$ cat config.mk
export PLATFORM = ihp-sg13g2
export DESIGN_NAME = game_round_ctrl
export DESIGN_NICKNAME = d
export VERILOG_FILES = /design/src/rtl/game_round_ctrl.sv
export SDC_FILE = /design/constraint.sdc
export NUM_CORES = 1
export LEC_CHECK = 0
export ABC_AREA = 1
export BUFFER_PORTS_ARGS = -buffer_cell sg13g2_buf_2
export CORE_MARGIN = 25
export CORE_UTILIZATION = 30
export DETAILED_ROUTE_END_ITERATION = 8
export PLACE_DENSITY = 0.52
export SLEW_MARGIN = 15
export SYNTH_ARGS = -nofsm -noshare
export SYNTH_HDL_FRONTEND = slang
export SYNTH_SLANG_ARGS = --single-unit
$ cat constraint.sdc
create_clock -name Clk100M -period 1.6 [get_ports Clk100M]
set_input_delay 0.32 -clock Clk100M [delete_from_list [all_inputs] [get_ports Clk100M]]
set_output_delay 0.32 -clock Clk100M [all_outputs]
set_load 0.02 [all_outputs]
$ cat src/rtl/game_round_ctrl.sv
// game_round_ctrl: round sequencer for a symbol-memory game.
// Arms the countdown timer, generates an LFSR symbol sequence, presents it
// one symbol per tick1Hz period, then checks the player's guesses.
// Optional build macro: SYM_TIMEOUT_EN -- when defined, INPUT_TIMEOUT
// consecutive tick1Hz periods without a guess in INPUT lose the game.
module game_round_ctrl #(
    parameter int unsigned MAX_LEVEL     = 9,
    parameter int unsigned INPUT_TIMEOUT = 5,
    parameter logic [7:0]  LFSR_SEED     = 8'hA5
) (
    input  logic       Clk100M,
    input  logic       reset,
    input  logic       tick1Hz,
    input  logic       startBtn,
    input  logic       timerDone,
    input  logic       guessValid,
    input  logic [1:0] guessSym,
    output logic       timerStart,
    output logic [3:0] curLevel,
    output logic       showValid,
    output logic [1:0] showSym,
    output logic       gameOver,
    output logic       win,
    output logic [2:0] state
);

    localparam int unsigned LVL_W  = 4;
    localparam int unsigned IDX_W  = 4;
    localparam int unsigned SYM_W  = 2;
    localparam int unsigned LFSR_W = 8;
    localparam int unsigned DEPTH  = 16;

    // Reject parameter values outside the playable range at elaboration
    if (MAX_LEVEL == 0 || MAX_LEVEL > 9 || INPUT_TIMEOUT == 0 || LFSR_SEED == 8'h00) begin : g_bad_params
        $error("game_round_ctrl: parameter out of range");
    end

    typedef enum logic [2:0] {
        S_IDLE     = 3'd0,
        S_ARM      = 3'd1,
        S_WAIT_TMR = 3'd2,
        S_GEN      = 3'd3,
        S_SHOW     = 3'd4,
        S_INPUT    = 3'd5,
        S_LOSE     = 3'd6,
        S_WIN      = 3'd7
    } state_t;

    state_t              state_q, state_d;
    logic [LVL_W-1:0]    level_q, level_d;
    logic [IDX_W-1:0]    idx_q, idx_d;
    logic [LFSR_W-1:0]   lfsr_q, lfsr_d;
    logic                btn_prev_q;
    logic [SYM_W-1:0]    mem_q [DEPTH];
    logic                mem_we;
    logic                timer_start_q, timer_start_d;
    logic                show_valid_q, show_valid_d;
    logic [SYM_W-1:0]    show_sym_q, show_sym_d;
    logic                game_over_q, game_over_d;
    logic                win_q, win_d;
    logic                start_ev;
    logic [IDX_W-1:0]    last_idx;
    logic [SYM_W-1:0]    cur_sym;

`ifdef SYM_TIMEOUT_EN
    localparam int unsigned TMO_W = (INPUT_TIMEOUT < 2) ? 1 : $clog2(INPUT_TIMEOUT + 1);
    logic [TMO_W-1:0]    tmo_q, tmo_d;
`endif

    assign start_ev = startBtn & ~btn_prev_q;
    // Sequence length is level+2, so the last index is level+1
    assign last_idx = IDX_W'(level_q) + IDX_W'(1);
    assign cur_sym  = mem_q[idx_q];
    // Fibonacci LFSR, taps x^8+x^6+x^5+x^4+1
    assign lfsr_d   = {lfsr_q[6:0], lfsr_q[7] ^ lfsr_q[5] ^ lfsr_q[4] ^ lfsr_q[3]};

    // Next-state, datapath and registered-output computation
    always_comb begin
        state_d  = state_q;
        level_d  = level_q;
        idx_d    = idx_q;
        mem_we   = 1'b0;
`ifdef SYM_TIMEOUT_EN
        tmo_d    = '0;
`endif
        case (state_q)
            S_IDLE, S_LOSE, S_WIN: begin
                if (start_ev) begin
                    state_d = S_ARM;
                    level_d = LVL_W'(1);
                end
            end
            S_ARM: begin
                state_d = S_WAIT_TMR;
                idx_d   = '0;
            end
            S_WAIT_TMR: begin
                if (timerDone) begin
                    state_d = S_GEN;
                    idx_d   = '0;
                end
            end
            S_GEN: begin
                mem_we = 1'b1;
                if (idx_q == last_idx) begin
                    state_d = S_SHOW;
                    idx_d   = '0;
                end else begin
                    idx_d = idx_q + IDX_W'(1);
                end
            end
            S_SHOW: begin
                if (tick1Hz) begin
                    if (idx_q == last_idx) begin
                        state_d = S_INPUT;
                        idx_d   = '0;
                    end else begin
                        idx_d = idx_q + IDX_W'(1);
                    end
                end
            end
            S_INPUT: begin
`ifdef SYM_TIMEOUT_EN
                tmo_d = tmo_q;
`endif
                if (guessValid) begin
`ifdef SYM_TIMEOUT_EN
                    tmo_d = '0;
`endif
                    if (guessSym != cur_sym) begin
                        state_d = S_LOSE;
                    end else if (idx_q == last_idx) begin
                        idx_d = '0;
                        if (level_q == LVL_W'(MAX_LEVEL)) begin
                            state_d = S_WIN;
                        end else begin
                            state_d = S_ARM;
                            level_d = level_q + LVL_W'(1);
                        end
                    end else begin
                        idx_d = idx_q + IDX_W'(1);
                    end
                end
`ifdef SYM_TIMEOUT_EN
                else if (tick1Hz) begin
                    if (tmo_q == TMO_W'(INPUT_TIMEOUT - 1)) begin
                        state_d = S_LOSE;
                    end else begin
                        tmo_d = tmo_q + TMO_W'(1);
                    end
                end
`endif
            end
            default: state_d = S_IDLE;
        endcase

        timer_start_d = (state_d == S_ARM);
        show_valid_d  = (state_d == S_SHOW);
        show_sym_d    = show_valid_d ? mem_q[idx_d] : '0;
        game_over_d   = (state_d == S_LOSE);
        win_d         = (state_d == S_WIN);
    end

    // State, control registers and registered outputs
    always_ff @(posedge Clk100M) begin
        if (reset) begin
            state_q       <= S_IDLE;
            level_q       <= LVL_W'(1);
            idx_q         <= '0;
            lfsr_q        <= LFSR_SEED;
            btn_prev_q    <= 1'b1;
            timer_start_q <= 1'b0;
            show_valid_q  <= 1'b0;
            show_sym_q    <= '0;
            game_over_q   <= 1'b0;
            win_q         <= 1'b0;
`ifdef SYM_TIMEOUT_EN
            tmo_q         <= '0;
`endif
        end else begin
            state_q       <= state_d;
            level_q       <= level_d;
            idx_q         <= idx_d;
            lfsr_q        <= lfsr_d;
            btn_prev_q    <= startBtn;
            timer_start_q <= timer_start_d;
            show_valid_q  <= show_valid_d;
            show_sym_q    <= show_sym_d;
            game_over_q   <= game_over_d;
            win_q         <= win_d;
`ifdef SYM_TIMEOUT_EN
            tmo_q         <= tmo_d;
`endif
        end
    end

    // Sequence storage, written only while generating
    always_ff @(posedge Clk100M) begin
        if (mem_we) begin
            mem_q[idx_q] <= lfsr_q[1:0];
        end
    end

    assign timerStart = timer_start_q;
    assign curLevel   = level_q;
    assign showValid  = show_valid_q;
    assign showSym    = show_sym_q;
    assign gameOver   = game_over_q;
    assign win        = win_q;
    assign state      = state_q;

endmodule

==> impl_metrics.tcl <==
set metrics [dict create \
    status "complete, but fails checks" \
    violations "fanout limit, setup timing" \
    hold_ws_ns 0.200 \
    antenna_found_initial 0 \
    synth-seq-cells 58 \
    min_from "startBtn" \
    peakVddDrop_v 0.0723 \
    synth_compound_area_share_pct 9.91 \
    synth_comb_area_leader "simple AND/OR/NAND/NOR gates" \
    wl_per_cell_um 21.4 \
    setup_slack_ns -0.399 \
    clock_path_buffers 2 \
    final_cells 708 \
    endpoint_kind "flop" \
    setup_viol 16 \
    rsz0062_at_grt "yes" \
    path_max_fanout 8 \
    vias 3635 \
    routed_via_density 5.13 \
    drv_fanout 1 \
    port_buffers 20 \
    grt_pass1_wl_um 23700 \
    cap_violations 0 \
    drt_pass1_iterations 4 \
    syn_area_um2 6550 \
    area_delta_synth_final_pct 42.9 \
    dr.first_iter.drc_count 198 \
    drive_gt1_share_pct 25.3 \
    clk_latency_ns 0.30 \
    worstMarginPinSlew_ns 0.251 \
    wl_metal3_um 6390 \
    relSlewSlack_pct 90.0 \
    yosysSeqAreaShare_pct 43.4 \
    synth_cells 473 \
    syn_avg_cell_area_um2 13.9 \
    gr-total-overflow 0 \
    antennaDiodeCount 0 \
    stdcell_area_um2 9360 \
    min_period_over_period_pct 125 \
    cp.required_ns 1.77 \
    crit_type "flop to flop" \
    die_y_um 198 \
    synthSimpleGateAreaFrac_pct 36.3 \
    p_leak_uw 0.789 \
    cts_sinks 58 \
    start_util_pct 31.0 \
    fmax_ghz 0.500 \
    grt_usage_pct 5.37 \
    placed_area_um2 8020 \
    synth_mux_area_share_pct 0.277 \
    finalHoldViolations 0 \
    ant_nets 0 \
    grt_max_degree 17 \
    startpoint_type "flop" \
    r2r_slack_ns -0.40 \
    n_tap_cell 0 \
    place_hpwl_um 11900 \
    synth.distinct_cells 31 \
    cp-startpoint "idx_q[1]" \
    die_x_um 198 \
    dieArea_um2 39100 \
    cts_tree "built" \
    rows 38 \
    h-tree-depth 4 \
    r2r-start "idx_q[1]" \
    cp.arrival_ns 2.17 \
    final_common_cell "buf_1" \
    place_inst 664 \
    wl_metal4_um 450 \
    routed_wl_um 15100 \
    grt_pass1_vias 3677 \
    fin_crit_ns 2.00 \
    fill_cells 1359 \
    synth_xor_area_share_pct 1.99 \
    layout.nets 703 \
    pwr_density_cell_nw_per_um2 643 \
    ctsRootBufferMaster "buf_8" \
    yosys_warnings 1 \
    clk_pin_slew_ns 0.03 \
    drc 0 \
    metal2_length_um 8280 \
    slew_violations 0 \
    core_um2 21200 \
    pin_count 21 \
    finClkSkew_ns 0.00937 \
    hold_path.class "input port to flop" \
    final_cell_mix "buf_1 (116), nand2_1 (86), tiehi (58), dfrbpq_1 (56), nand3_1 (54)" \
    cts_made_buffers 17 \
    postCtsHoldBufs 0 \
    gp_congestion 0.496 \
]
cells in the mapped netlist, drive strengths merged:
master	instances	share of area (%)
nand2	127	15
dfrbpq	58	43
nand3	54	7.5
o21ai	50	6.9
nor2	48	6.0
inv	43	4.0
buf	18	4.0
nand2b	18	3.2
a21oi	14	1.9
nand3b	10	1.9
nor2b	10	1.5
xnor2	7	1.6
a221oi	4	0.89
nor3	4	0.55
nand4	2	0.33
xor2	2	0.44
a22oi	1	0.17
and3	1	0.19
mux2	1	0.28
tiehi	1	0.11
power by group:
part           internal [uW]  total [uW]  switching, uW
Clock                   1570        2160            589
Sequential              2140        2200           58.2
Combinational            772        1660            887
Total                   4480        6020           1530
critical path, stage by stage (launching register included):
cell and delay, ns:
dfrbpq_2 0.22, buf_8 0.10, inv_8 0.02, nor2_2 0.15
nand2_2 0.08, nand2_2 0.05, nor2_2 0.03, nor2_2 0.06
nor2_2 0.05, nand2_2 0.03, nand2_2 0.04, nand2_2 0.04
buf_2 0.08, nand4_1 0.11, nand3_1 0.09, buf_8 0.09
nand2_2 0.10, buf_8 0.12, nand2_1 0.04, nand3_1 0.11
nand3_1 0.06, nand2_1 0.06, nand2_1 0.05, nand2_2 0.05
nor2b_2 0.04
per-stage QoR:
stage	setup WS, ns	total power, uW	setup TNS (ns)	utilization [%]
floorplan	-0.172	3010	-0.344	-
global placement	-0.449	3570	-3.12	37.9
detailed placement	-0.476	3570	-3.66	37.9
CTS	-0.352	5850	-2.08	42.8
global route	-0.524	6310	-4.99	44.2
finish	-0.399	6020	-3.06	44.2
final timing paths:
check	end	cells past startpoint
worst min register to register	lfsr_q[3]	1
worst max register to register	showSym[1]	24
worst min-delay path	btn_prev_q	2
worst max-delay path	showSym[1]	24
timing repair:
action / in CTS / in global routing
setup endpoints to repair: 16 / 19
pin swaps: 18 / 22
setup buffers: 10 / 12
resized for setup: 40 / 50
final cells by class:
| type | instances | area, um2 | area share, % |
|---|---|---|---|
| inverter | 43 | 290 | 3.10 |
| timing repair buffer | 164 | 1580 | 16.9 |
| sequential | 58 | 2840 | 30.4 |
| clock buffer | 26 | 815 | 8.70 |
| clock inverter | 6 | 32.7 | 0.349 |
| tie | 58 | 421 | 4.50 |
| multi-input combinational | 353 | 3380 | 36.1 |
routing by layer:
layer / vias to the layer above / part of all wire [%] / GRT usage [%]
Metal5: - / 0.092 / 0
Metal4: 2 / 3.0 / 0
Metal3: 95 / 42 / 8.37
Metal2: 1558 / 55 / 13.7
Metal1: 1980 / - / -
kinds of logic after synthesis:
| logic type | Yosys count |
|---|---|
| flops | 58 |
| mux | 1 |
| simple gates | 274 |
| xor+xnor | 9 |
| compound gates | 69 |
| other cells | 1 |
| buf+inv | 61 |
state kept, by name, indices dropped and copies added (netlist names):
register and cells:
idx_q 4, mem_q 32, timerStart 1, btn_prev_q 1, gameOver 1, lfsr_q 8
curLevel 4, win 1, state 3, showSym 2, showValid 1
Power figures use the tool's default switching activity.
